[config.mk]
export PLATFORM = ihp-sg13g2
export DESIGN_NAME = outmem_port_b_reader
export DESIGN_NICKNAME = d
export VERILOG_FILES = /design/src/rtl/outmem_pkg.sv /design/src/rtl/outmem_rd_fifo.sv /design/src/rtl/outmem_port_b_reader.sv
export SDC_FILE = /design/constraint.sdc
export NUM_CORES = 1
export LEC_CHECK = 0
export BUFFER_PORTS_ARGS = -buffer_cell sg13g2_buf_2
export CORE_MARGIN = 20
export CORE_UTILIZATION = 25
export DETAILED_ROUTE_END_ITERATION = 10
export GPL_ROUTABILITY_DRIVEN = 0
export PLACE_DENSITY = 0.41
export SLEW_MARGIN = 5
export SYNTH_ARGS = -nofsm -noshare
export SYNTH_HDL_FRONTEND = slang
export SYNTH_SLANG_ARGS = --single-unit
[constraint.sdc]
create_clock -name clk -period 1.6 [get_ports clk]
set_input_delay 0.32 -clock clk [delete_from_list [all_inputs] [get_ports clk]]
set_output_delay 0.32 -clock clk [all_outputs]
set_load 0.01 [all_outputs]
[src/rtl/outmem_pkg.sv]
// Shared constants and FSM state type for the output-memory port B reader.
package outmem_pkg;

  localparam int unsigned ADDR_W = 14;
  localparam int unsigned DATA_W = 32;

  typedef enum logic [1:0] {
    IDLE,
    READ,
    DRAIN,
    DONE
  } rd_state_e;

endpackage

[src/rtl/outmem_rd_fifo.sv]
// Two-entry read-return FIFO; entry 0 is the head register that drives the stream.
module outmem_rd_fifo #(
  parameter int unsigned DATA_W = 32
) (
  input  logic              clk,
  input  logic              rst_n,
  input  logic              push_i,
  input  logic [DATA_W-1:0] din_i,
  input  logic              pop_i,
  output logic [1:0]        count_o,
  output logic              valid_o,
  output logic [DATA_W-1:0] head_o
);

  logic [DATA_W-1:0] head_q, head_d;
  logic [DATA_W-1:0] tail_q, tail_d;
  logic [1:0]        count_q, count_d;

  always_comb begin
    head_d  = head_q;
    tail_d  = tail_q;
    count_d = count_q + 2'(push_i) - 2'(pop_i);
    unique case ({push_i, pop_i})
      2'b10: begin
        if (count_q == 2'd0) head_d = din_i;
        else                 tail_d = din_i;
      end
      2'b01: head_d = tail_q;
      2'b11: begin
        // Simultaneous push/pop: with one entry the new word becomes the head directly.
        if (count_q == 2'd1) begin
          head_d = din_i;
        end else begin
          head_d = tail_q;
          tail_d = din_i;
        end
      end
      default: ;
    endcase
  end

  always_ff @(posedge clk or negedge rst_n) begin
    if (!rst_n) begin
      head_q  <= '0;
      tail_q  <= '0;
      count_q <= '0;
    end else begin
      head_q  <= head_d;
      tail_q  <= tail_d;
      count_q <= count_d;
    end
  end

  assign count_o = count_q;
  assign valid_o = (count_q != 2'd0);
  assign head_o  = head_q;

endmodule

[src/rtl/outmem_port_b_reader.sv]
// Port B read master: fetches a block of consecutive words and streams them out with a last flag.
module outmem_port_b_reader
  import outmem_pkg::*;
#(
  parameter int unsigned ADDR_W     = outmem_pkg::ADDR_W,
  parameter int unsigned DATA_W     = outmem_pkg::DATA_W,
  parameter int unsigned FIFO_DEPTH = 2
) (
  input  logic              clk,
  input  logic              rst_n,
  input  logic              start_i,
  input  logic [ADDR_W-1:0] base_addr_i,
  input  logic [ADDR_W-1:0] len_i,
  output logic              busy_o,
  output logic              done_o,
  output logic              outmem_en_b_o,
  output logic              outmem_we_b_o,
  output logic [ADDR_W-1:0] outmem_addr_b_o,
  output logic [DATA_W-1:0] outmem_data_b_o,
  input  logic [DATA_W-1:0] outmem_data_b_i,
  output logic [DATA_W-1:0] m_data_o,
  output logic              m_valid_o,
  output logic              m_last_o,
  input  logic              m_ready_i
);

  rd_state_e         state_q, state_d;
  logic [ADDR_W-1:0] addr_q, addr_d;
  logic [ADDR_W-1:0] len_q, len_d;
  logic [ADDR_W-1:0] issue_cnt_q, issue_cnt_d;
  logic [ADDR_W-1:0] pop_cnt_q, pop_cnt_d;
  logic              inflight_q;

  logic [1:0]        fifo_count;
  logic              fifo_valid;
  logic              pop;
  logic              issue;
  logic [2:0]        occupancy;

  outmem_rd_fifo #(
    .DATA_W(DATA_W)
  ) u_fifo (
    .clk    (clk),
    .rst_n  (rst_n),
    .push_i (inflight_q),
    .din_i  (outmem_data_b_i),
    .pop_i  (pop),
    .count_o(fifo_count),
    .valid_o(fifo_valid),
    .head_o (m_data_o)
  );

  assign m_valid_o = fifo_valid;
  assign m_last_o  = fifo_valid && (pop_cnt_q == len_q - ADDR_W'(1));
  assign pop       = fifo_valid && m_ready_i;
  // Counting the pop in the same cycle lets a drained slot be refilled without a bubble.
  assign occupancy = {1'b0, fifo_count} + {2'b00, inflight_q} - {2'b00, pop};

  always_comb begin
    state_d     = state_q;
    addr_d      = addr_q;
    len_d       = len_q;
    issue_cnt_d = issue_cnt_q;
    pop_cnt_d   = pop_cnt_q;
    issue       = 1'b0;

    if (pop) pop_cnt_d = pop_cnt_q + ADDR_W'(1);

    unique case (state_q)
      IDLE: begin
        if (start_i) begin
          addr_d      = base_addr_i;
          len_d       = len_i;
          issue_cnt_d = '0;
          pop_cnt_d   = '0;
          // A zero-length command passes through DRAIN so completion lands one cycle later.
          state_d     = (len_i != '0) ? READ : DRAIN;
        end
      end
      READ: begin
        issue = (occupancy < 3'(FIFO_DEPTH));
        if (issue) begin
          addr_d      = addr_q + ADDR_W'(1);
          issue_cnt_d = issue_cnt_q + ADDR_W'(1);
          if (issue_cnt_q == len_q - ADDR_W'(1)) state_d = DRAIN;
        end
      end
      DRAIN: begin
        if ((pop && m_last_o) || (!fifo_valid && !inflight_q)) state_d = DONE;
      end
      DONE: state_d = IDLE;
      default: state_d = IDLE;
    endcase
  end

  always_ff @(posedge clk or negedge rst_n) begin
    if (!rst_n) begin
      state_q     <= IDLE;
      addr_q      <= '0;
      len_q       <= '0;
      issue_cnt_q <= '0;
      pop_cnt_q   <= '0;
      inflight_q  <= 1'b0;
    end else begin
      state_q     <= state_d;
      addr_q      <= addr_d;
      len_q       <= len_d;
      issue_cnt_q <= issue_cnt_d;
      pop_cnt_q   <= pop_cnt_d;
      inflight_q  <= issue;
    end
  end

  assign busy_o          = (state_q != IDLE);
  assign done_o          = (state_q == DONE);
  assign outmem_en_b_o   = issue;
  assign outmem_we_b_o   = 1'b0;
  assign outmem_addr_b_o = addr_q;
  assign outmem_data_b_o = '0;

endmodule

### Word level (Yosys, flattened, before mapping)

Cells that the tools add are included.

* $add $sub $neg: 8
* order comparisons: 1
* equal/unequal tests: 16
* mux-type cells: 22
* reductions and logical operators: 20

Operators by type and width (count)
* two-way mux 32 bit: 4
* two-way mux 14 bit: 7
* case mux 32 bit (3 select lines): 1
* case mux 32 bit (2 select lines): 1
* case mux 14 bit (2 select lines): 2
* adder 14 x 1 -> 14 bit (second input constant): 3
* == test 14 bit: 2
* nonzero test 14 bit: 1
* subtractor 14 x 1 -> 14 bit (second input constant): 1
* != test 2 bit (second input constant): 6
* two-way mux 2 bit: 5
* == test 2 bit (second input constant): 4
* case mux 2 bit (4 select lines): 1
* nonzero test 2 bit: 4
* == test 2 x 1 -> 1 bit (second input constant): 3
* AND reduction 3 bit: 2
* logical AND 1 bit: 4
* logical NOT 2 bit: 2
* AND reduction 2 bit: 2
* AND reduction 4 bit: 1
* adder 2 x 1 -> 3 bit: 1
* < comparator 3 x 2 -> 1 bit (second input constant): 1
* nonzero test 3 bit: 1
* subtractor 3 x 1 -> 3 bit: 1
* 6 further kinds: 7

* register bits after elaboration: 125
* input bits: 64
* logic and storage cells: 76

### Logic depth before layout (Yosys ltp)

Gate-level depths: netlist (run 1).

* depth in word-level cells: 7
* mapped depth: 10
* gate-level depth less buffers: 8

### Modules after synthesis

Synthesis (run 1) repeated with hierarchy kept, for this count alone.

* cell total of the unflattened synthesis: 800
* area, all modules: 13132.0 µm²

Modules (own cells, without submodules)
* outmem_port_b_reader: times used 1, cells each 499, area each 7460.2 µm², sequential area each 2890.3 µm²
* outmem_rd_fifo: times used 1, cells each 301, area each 5671.8 µm², sequential area each 3233.3 µm²

### Worst setup path after synthesis (run 1)

Ideal clock, no wire load.

* path type: register to output
* start point: register len_q[3]
* end point: output m_last_o
* arrival time: 1.230 ns
* data required time: 1.280 ns
* path slack: 0.050 ns
* cell stages (with the launch flop): 8
* cells stage by stage: dfrbpq_1 -> buf_16 -> or4_1 -> buf_2 -> nor4_2 -> o21ai_1 -> nor4_1 -> and3_1

* cells in the longest elaborated chain, start to end: 3

RTL lines
* start: declaration: RTL line outmem_port_b_reader.sv:29 `logic [ADDR_W-1:0] len_q, len_d;`
* start signal: assignment: RTL line outmem_port_b_reader.sv:107 `len_q <= len_d;`
* subtractor 14 x 1 -> 14 bit: RTL line outmem_port_b_reader.sv:54 `assign m_last_o = fifo_valid && (pop_cnt_q == len_q - ADDR_W'(1));`
* == test 14 bit: RTL line outmem_port_b_reader.sv:54
* logical AND 1 bit: RTL line outmem_port_b_reader.sv:54
* end: declaration: RTL line outmem_port_b_reader.sv:23 `output logic m_last_o,`

No other way between the ends.

### Final worst setup path (run 1)

Same ends and word-level chain as after synthesis.

==> run_results.csv, run 1 <==
group,metric,value,unit
layout,drive_gt1_share,21.4,%
worst_setup_path,required,1280,ps
layout,n_antenna_cell,0,
timing,skew,13.6,ps
yosys,synthXorXnorAreaFrac,5.34,%
clock_tree,cts_tree,"done",
global_route,use_metal3,9.99,%
worst_setup_path,critPathSlowestCell,"a221oi_1",
timing,slew_violations,0,
run_status,violations,"max-fanout violations, negative setup slack",
global_route,grt_pass1_wl,42500,um
placement,dp_hpwl,21800,um
hold_path,hp-class,"in2reg",
routing,first_pass_iters,4,
layout,layout.cells.non_filler,974,
yosys,synth_top_area_share,50.1,%
timing,hold_violations,0,
run,maxCapViolations,0,
yosys,synth_compound_area_share,6.85,%
layout,design_area,15400,sq um
worst_setup_path,endpoint_kind,"primary output",
pwr,p_leak,2100,nW
global_route,grt_max_degree,17,
floorplanning,die_w,261,um
timing,tightest_slew,309,ps
pwr,power_density,879,nW/um^2
worst_setup_path,crit_type,"reg2out",
timing,period_minus_slack,1940,ps
routing,avgRoutedWirePerCell,28.8,um
yosys,ys_warn_count,1,
global_route,track_usage,5.46,%
global_route,antenna_found_initial,0,
yosys,avgSynthCellArea,16.6,sq um
pwr,power,0.0135,W
global_route,grt-ovfl-total,0,
floorplanning,nWellTaps,0,
timing,grt_setup_unrepaired,"yes",
floorplanning,fp.coreArea,47600,sq um
placement,placed_cell_area,13600,sq um
clock_tree,cts_root_buffer,"buf_8",
worst_setup_path,cp_num_buf_inv,2,
worst_setup_path,cp.arrival,1620,ps
floorplanning,initial_utilization,25.7,%
global_route,busiest_layer,"Metal2",
clock_tree,clock_path_buffers,3,
yosys,netlist_area,12200,sq um
routing,drtAntennaViolNets,0,
floorplanning,die_height,261,um
clock_tree,clock_latency,370,ps
timing,drv_fanout,1,
timing,hold-worst-slack,126,ps
yosys,synth.area.top_cells,"dfrbpq_1, nor2_1, mux2_1",
timing,final-setup-viol-count,1,
timing,maxSlewHeadroom,87.7,%
placement,port_buffers,114,
run_status,outcome,"complete, but fails checks",
routing,viasPerCell,5.68,
clock_tree,clk_pin_slew,20,ps
floorplanning,die_area,68200,sq um
yosys,synth_cell_types,33,
clock_tree,cts_max_level,5,
yosys,synth_comb_area_leader,"simple AND/OR/NAND/NOR gates",
yosys,synth_top_area_cell,"dfrbpq_1",
timing,post-route-period-util,121,%
worst_setup_path,start_kind,"flip-flop",
pwr,ir_drop,0.0149,V
yosys,syn-instance-count,736,
yosys,ys_seq_elements,125,
routing,vias,5530,
routing,drcViolationCount,0,
routing,wirelength,28000,um
placement,dp.cells,901,
worst_setup_path,critical_path.max_stage_delay,240,ps
global_route,first_global_vias,6102,
worst_setup_path,crit_chain,"buf_8 -> or4_1 -> o21ai_1 -> nand3_1 -> a221oi_1 -> and3_1 -> buf_2",
timing,fmax,0.516,GHz
timing,tns,-337,ps
global_route,grt.metal2_usage,12.0,%
clock_tree,cts_buffers,49,
routing,drtIter0Drc,220,
layout,nets,1037,
yosys,yosysSeqAreaShare,50.1,%
floorplanning,ioPinCount,148,
yosys,yosys.area_share.simple,22.8,%
yosys,synth_mux_area_share,7.72,%
worst_setup_path,cpLargestDelayFamily,"simple AND/OR/NAND/NOR gates",
clock_tree,cts_sinks,125,
layout,area_growth,25.7,%
global_route,grt.metal4_usage,0,%
timing,post-route-worst-setup-slack,-337,ps
floorplanning,rows,57,
worst_setup_path,worstPathMaxFanout,4,
-- Yosys cell counts, drive strengths merged --
cell,n
nor2,142
dfrbpq,125
buf,88
mux2,52
nor3,44
o21ai,43
nand2,32
xnor2,24
inv,22
nand3,22
a21oi,21
xor2,21
nor2b,18
nor4,12
a22oi,10
nand4,9
and4,8
nand2b,8
a21o,6
and2,6
and3,6
a221oi,5
or3,4
or4,3
nand3b,2
or2,2
tielo,1
-- repair_timing --
item / 4_1_cts / 5_1_grt
resized for setup: 7 / 16
setup buffers: 0 / 25
setup endpoints to repair: 2 / 4
hold buffers: 0 / 0
pin swaps: 0 / 17
-- through the flow --
stage / util (%) / setup WS, ps
final: 32.3 / -337
after global routing: 32.3 / -447
after CTS: 31.9 / -351
after detailed placement: 28.6 / 22.9
after global placement: 28.6 / 43.1
after floorplan: - / 50.4
-- sequential cells by signal (all words and copies together), names as in the netlist --
signal           count
inflight_q           1
outmem_addr_b_o     14
u_fifo.head_o       32
u_fifo.count_o       2
state_q              2
len_q               14
u_fifo.tail_q       32
pop_cnt_q           14
issue_cnt_q         14
-- worst reg2reg max path: cells and delay by family, from the launching register on --
kind	cells	stage delay, ps
and+or+nand+nor	3	470
DFF	1	200
buffers and inverters	2	210
AOI/OAI and AO/OA	4	510
-- final timing paths --
path	start	to	slack, ps	depth (start not counted)
max reg2reg	len_q[3]$_DFFE_PN0P_	state_q[0]$_DFFE_PN0P_	80	9
max in group asynchronous	rst_n	u_fifo.tail_q[19]$_DFFE_PN0P_	930	3
min in group asynchronous	rst_n	u_fifo.head_o[27]$_DFFE_PN0P_	230	1
min	len_i[9]	len_q[9]$_DFFE_PN0P_	130	3
min reg2reg	u_fifo.tail_q[19]$_DFFE_PN0P_	u_fifo.head_o[19]$_DFFE_PN0P_	300	2
max	len_q[3]$_DFFE_PN0P_	m_last_o	-340	7
-- cell families after synthesis --
family	after synthesis
other cells	1
compound gates	85
flops	125
xor+xnor	45
buf+inv	110
mux	52
simple gates	318
-- report_power, final --
group          total [W]  switching (W)  internal [W]
combinational    0.00304        0.00154       0.00149
clock            0.00418        0.00122       0.00296
sequential       0.00628       0.000498       0.00578
-- cell type report --
class / count / area (sq um)
Timing Repair Buffer: 242 / 2080
Sequential cell: 125 / 6140
Multi-Input combinational cell: 500 / 5260
Tie cell: 33 / 240
Fill cell: 3171 / 32200
Clock buffer: 49 / 1500
Clock inverter: 3 / 16.3
Inverter: 22 / 122
-- per-layer routing --
metal	wire length, um	share of wire (%)
Metal5	0	0
Metal4	128	0.46
Metal3	14000	50
Metal2	13900	50
-- layout by cell type, fill, tap and decap left out, types with 5 or more instances in the layout --
master / netlist / routed
nor2_1: 142 / 142
buf_2: 7 / 127
dfrbpq_1: 125 / 114
buf_1: 74 / 109
mux2_1: 52 / 52
o21ai_1: 43 / 43
nor3_1: 41 / 41
buf_8: 2 / 39
tielo: 1 / 33
nand2_1: 32 / 31
inv_1: 22 / 24
xnor2_1: 24 / 24
nand3_1: 22 / 22
xor2_1: 21 / 21
a21oi_1: 21 / 20
nor2b_1: 18 / 17
buf_16: 1 / 16
dfrbpq_2: 0 / 11
a22oi_1: 10 / 10
nand4_1: 9 / 9
and4_1: 8 / 8
nand2b_1: 8 / 8
nor4_2: 5 / 7
and2_1: 6 / 6
and3_1: 6 / 6
a221oi_1: 5 / 5
nor4_1: 7 / 5
a21o_1: 6 / 5
No activity file was read; power rests on OpenSTA's default activity.
==> run 2: changes to the inputs <==
Settings changed: ABC_AREA from default to 1, CORE_MARGIN 20 to 35.
==> run_results.csv, run 2 <==
group,metric,value,unit
floorplanning,fp.coreArea,46000,sq um
floorplanning,ioPinCount,148,
yosys,netlist_area,11900,sq um
clock_tree,cts_buffers,49,
worst_setup_path,endpoint_kind,"primary output",
routing,avgRoutedWirePerCell,25.6,um
worst_setup_path,worstPathMaxFanout,5,
yosys,syn-instance-count,823,
yosys,ys_warn_count,1,
clock_tree,cts_tree,"done",
timing,grt_setup_unrepaired,"yes",
global_route,grt.metal4_usage,0,%
layout,layout.cells.most_common,"buf_1",
clock_tree,cts_sinks,125,
global_route,antenna_found_initial,0,
global_route,use_metal3,8.08,%
global_route,grt_pass1_wl,43300,um
global_route,busiest_layer,"Metal2",
timing,tns,-1140,ps
timing,post-route-worst-setup-slack,-536,ps
pwr,p_leak,1970,nW
yosys,avgSynthCellArea,14.4,sq um
layout,area_growth,33.8,%
routing,first_pass_iters,4,
worst_setup_path,cp.arrival,1820,ps
run,maxCapViolations,0,
clock_tree,clock_latency,370,ps
timing,drv_fanout,1,
floorplanning,rows,56,
pwr,ir_drop,0.00974,V
routing,wirelength,29200,um
yosys,synth_compound_area_share,14.6,%
routing,drcViolationCount,0,
clock_tree,cts_root_buffer,"buf_8",
timing,post-route-period-util,134,%
yosys,ys_seq_elements,125,
run_status,violations,"max-fanout violations, negative setup slack",
layout,post-route-util,34.5,%
yosys,yosysSeqAreaShare,51.6,%
yosys,synth_cell_types,30,
placement,dp_hpwl,23300,um
yosys,yosys.area_share.simple,19.8,%
yosys,synth.most_common_cell,"inv_1",
timing,slew_violations,0,
global_route,grt_max_degree,17,
placement,port_buffers,114,
run_status,outcome,"complete, but fails checks",
timing,hold_violations,0,
layout,n_antenna_cell,0,
layout,drive_gt1_share,25.5,%
clock_tree,postCtsHoldBufs,0,
hold_path,hp-class,"in2reg",
worst_setup_path,rrSetupSlack,-130,ps
yosys,synth_comb_area_leader,"simple AND/OR/NAND/NOR gates",
global_route,first_global_vias,6332,
yosys,synth_mux_area_share,0,%
layout,final_cell_mix,"buf_1, buf_2, o21ai_1",
yosys,synthFlopType,"dfrbpq_1",
yosys,synth.area.top_cells,"dfrbpq_1, o21ai_1, nand2_1",
clock_tree,clk_pin_slew,20,ps
floorplanning,die_w,288,um
yosys,synthXorXnorAreaFrac,3.18,%
timing,maxSlewHeadroom,90.6,%
routing,vias,5850,
yosys,synth_top_area_share,51.6,%
worst_setup_path,required,1280,ps
pwr,power,0.0149,W
worst_setup_path,start_kind,"flip-flop",
floorplanning,initial_utilization,25.8,%
timing,tightest_slew,235,ps
yosys,synth.top_cells.by_count,"inv_1, o21ai_1, dfrbpq_1",
floorplanning,die_height,288,um
timing,hold-worst-slack,134,ps
timing,skew,7.68,ps
global_route,grt.metal2_usage,10.6,%
timing,period_minus_slack,2140,ps
global_route,grt-ovfl-total,0,
clock_tree,clock_path_buffers,3,
pwr,power_density,937,nW/um^2
worst_setup_path,crit_type,"reg2out",
routing,drtIter0Drc,141,
routing,drtAntennaViolNets,0,
routing,viasPerCell,5.13,
timing,final-setup-viol-count,9,
timing,fmax,0.468,GHz
clock_tree,cts_max_level,5,
floorplanning,die_area,82800,sq um
layout,nets,1203,
global_route,track_usage,4.62,%
yosys,synth_top_area_cell,"dfrbpq_1",
floorplanning,nWellTaps,0,
-- run 2: timing repair --
action                                  in CTS  in global routing
pin swaps                                    1                 24
setup buffers                                1                 24
cloned                                       0                  0
resized for setup                           12                 56
endpoints found under the setup margin      19                 28
-- run 2: kinds of logic after synthesis --
logic type	count (synthesis)
xor+xnor	26
simple gates	280
other cells	1
buf+inv	203
compound gates	188
flops	125
-- run 2: power breakdown --
part           switching [W]  internal, W  total [W]
clock                0.00121      0.00296    0.00417
combinational        0.00239      0.00178    0.00418
sequential          0.000471      0.00604    0.00651
-- run 2: metal layers --
layer   vias to the layer above  routed length [um]
Metal1                     3310                   -
Metal2                     2520               15500
Metal3                       20               13600
Metal4                        0                  84
Metal5                        -                   0
-- run 2: path summary, 6_finish.rpt --
| kind | from | to | cells past startpoint |
|---|---|---|---|
| worst max-delay path | len_q[0]$_DFFE_PN0P_ | m_last_o | 13 |
| worst min-delay path | len_i[3] | len_q[3]$_DFFE_PN0P_ | 3 |
| worst max register to register | len_q[0]$_DFFE_PN0P_ | state_q[0]$_DFFE_PN0P_ | 16 |
| worst min register to register | u_fifo.tail_q[13]$_DFFE_PN0P_ | u_fifo.tail_q[13]$_DFFE_PN0P_ | 2 |
| max in group asynchronous | rst_n | u_fifo.head_o[7]$_DFFE_PN0P_ | 3 |
| min in group asynchronous | rst_n | u_fifo.tail_q[1]$_DFFE_PN0P_ | 2 |
-- run 2: stage by stage --
step                instance area (sq um)  std cells  setup WS [ps]
global placement                    13900       1066           -177
finish                              15900       1140           -536
global route                        15900       1140           -739
detailed placement                  13900       1067           -193
CTS                                 15500       1120           -591
floorplan                           12100        855          -59.8
-- run 2: layout make-up --
cell class,instances,area (sq um)
Timing Repair Buffer,299,2600
Tie cell,33,240
Multi-Input combinational cell,494,4580
Sequential cell,125,6130
Clock inverter,3,16.3
Inverter,137,780
Clock buffer,49,1500
Fill cell,3086,30200
-- run 2: critical path: stages (launching register included) --
cell	delay (ps)
dfrbpq_2	190
nor2_2	70
nand4_1	120
buf_1	110
nor3_2	100
nand4_1	110
buf_4	110
nor3_2	120
nand2_2	100
nand2_1	70
nand3_1	70
nand2_1	60
and3_1	120
buf_2	90
==> run 3: changes to the inputs <==
Clock period 1.6 ns to 1.71 ns, I/O delays scaled along.
==> run_results.csv, run 3 (synthesized netlist as in run 2, its figures left out) <==
group,metric,value,unit
pwr,ir_drop,0.0183,V
routing,vias,5710,
floorplanning,die_area,82800,sq um
hold_path,hp-class,"in2reg",
layout,multi_input_area,4510,sq um
routing,wirelength,29000,um
worst_setup_path,start_kind,"flip-flop",
timing,fmax,0.460,GHz
clock_tree,clock_path_buffers,3,
run_status,violations,"max-fanout violations, negative setup slack",
layout,layout.cells.most_common,"buf_1",
global_route,grt-ovfl-total,0,
floorplanning,ioPinCount,148,
placement,dp_worst_setup_slack,-107,ps
global_route,grt_pass1_wl,42600,um
timing,maxSlewHeadroom,89.5,%
timing,drv_fanout,1,
clock_tree,cts_max_level,5,
routing,drtIter0Drc,129,
timing,skew,19.2,ps
clock_tree,cts_tree,"done",
layout,fill_cells,3120,
layout,final-seq-area,6130,sq um
pwr,p_seq_share,44.3,%
layout,n_antenna_cell,0,
routing,viasPerCell,5.07,
worst_setup_path,crit_chain,"nor2_2 -> nand4_1 -> buf_2 -> inv_2 -> nand3_1 -> nand2_1 -> nand3_1 -> nand2_1 -> nand3_1 -> nor2_1 -> nand3_1 -> nor2b_1 -> and3_1 -> buf_2",
clock_tree,clk_pin_slew,20,ps
timing,hold-worst-slack,151,ps
pwr,power_switching,0.00376,W
worst_setup_path,crit_top_cell,"nand3_1",
pwr,power_density,884,nW/um^2
placement,port_buffers,114,
floorplanning,rows,56,
worst_setup_path,worstPathMaxFanout,4,
clock_tree,clock_latency,380,ps
placement,dp_hpwl,23400,um
worst_setup_path,crit_type,"reg2out",
routing,first_pass_iters,4,
floorplanning,die_height,288,um
clock_tree,cts_buffers,49,
timing,slew_violations,0,
layout,nets,1190,
layout,final_cell_mix,"buf_1, o21ai_1, buf_2",
global_route,first_global_vias,6279,
timing,post-route-worst-setup-slack,-464,ps
pwr,clkPwrFrac,28.2,%
run_status,outcome,"complete, but fails checks",
clock_tree,cts_sinks,125,
timing,hold_violations,0,
timing,post-route-period-util,127,%
worst_setup_path,required,1370,ps
global_route,grt_max_degree,17,
floorplanning,die_w,288,um
floorplanning,initial_utilization,25.8,%
timing,tightest_slew,264,ps
global_route,track_usage,4.58,%
timing,period_minus_slack,2170,ps
clock_tree,cts_root_buffer,"buf_8",
routing,avgRoutedWirePerCell,25.7,um
worst_setup_path,critical_path.max_stage_delay,190,ps
worst_setup_path,cp.arrival,1830,ps
global_route,antenna_found_initial,0,
timing,grt_setup_unrepaired,"yes",
worst_setup_path,critPathSlowestCell,"dfrbpq_2",
run,maxCapViolations,0,
worst_setup_path,endpoint_kind,"primary output",
timing,final-setup-viol-count,3,
pwr,p_leak,1970,nW
routing,drcViolationCount,0,
layout,area_growth,31.5,%
floorplanning,fp.coreArea,46000,sq um
pwr,power_frac_comb,27.6,%
pwr,swShare,27.3,%
pwr,p_int,0.0100,W
layout,drive_gt1_share,22.4,%
clock_tree,postCtsHoldBufs,0,
floorplanning,nWellTaps,0,
routing,drtAntennaViolNets,0,
==> run 3: cell count changes in the layout (fill, tap and decap cells not counted), moves of 2 or more <==
cell	before	now
nor2_2	23	18
nand2_1	106	113
buf_8	42	37
inv_1	121	128
nor3_2	10	7
nor2_1	43	48
nor3_1	20	23
buf_2	142	132
buf_1	144	146
nand2_2	26	19
inv_2	19	11
==> run 3: area by class of cell <==
cell class,instances,share of cell area [%]
Timing Repair Buffer,286,15.5
Clock inverter,3,0.105
Inverter,137,4.95
Multi-Input combinational cell,494,29.0
Clock buffer,49,9.65
Sequential cell,125,39.3
Tie cell,33,1.54
==> run 3: path summary, 6_finish.rpt <==
path | start | to | slack (ps) | depth (start not counted)
setup / recovery | len_q[0]$_DFFE_PN0P_ | m_last_o | -460 | 14
hold / removal | len_i[6] | len_q[6]$_DFFE_PN0P_ | 150 | 3
setup reg to reg | len_q[0]$_DFFE_PN0P_ | state_q[0]$_DFFE_PN0P_ | -140 | 18
hold reg to reg | u_fifo.tail_q[14]$_DFFE_PN0P_ | u_fifo.tail_q[14]$_DFFE_PN0P_ | 290 | 2
max in group asynchronous | rst_n | len_q[0]$_DFFE_PN0P_ | 920 | 3
min in group asynchronous | rst_n | u_fifo.tail_q[0]$_DFFE_PN0P_ | 280 | 1
==> run 3: power groups by stage <==
stage / clock network (W) / logic, W / registers, W
final: 0.00389 / 0.00380 / 0.00610
after global routing: 0.00411 / 0.00435 / 0.00620
after CTS: 0.00396 / 0.00379 / 0.00610
after detailed placement: 0 / 0.00368 / 0.00613
after global placement: 0 / 0.00368 / 0.00612
after floorplan: 0 / 0.00206 / 0.00614
==> run 3: worst max-delay path, delay by kind of cell, from the launching register on <==
| kind | cells | cell delay (ps) |
|---|---|---|
| buf+inv | 3 | 260 |
| flops | 1 | 190 |
| simple gates | 11 | 1030 |
==> run 3: per-layer routing <==
layer,track usage [%],vias up,wire length [um]
Metal1,-,3286,-
Metal2,10.5,2405,15300
Metal5,0,-,0
Metal3,8.05,19,13600
Metal4,0,0,97
==> run 3: repair_timing <==
item,in CTS,in global routing
resized for setup,10,38
setup endpoints to repair,4,24
pin swaps,7,20
setup buffers,13,12
==> run 3: per-stage QoR <==
step	cell area [sq um]	instances	power (W)	TNS (ps)	util (%)
finish	15600	1127	0.0138	-669	33.9
global route	15600	1127	0.0147	-2120	33.9
CTS	15400	1122	0.0139	-1350	33.5
detailed placement	13800	1057	0.00981	-459	29.9
global placement	13800	1057	0.00980	-220	29.9
floorplan	12100	855	0.00820	0	-
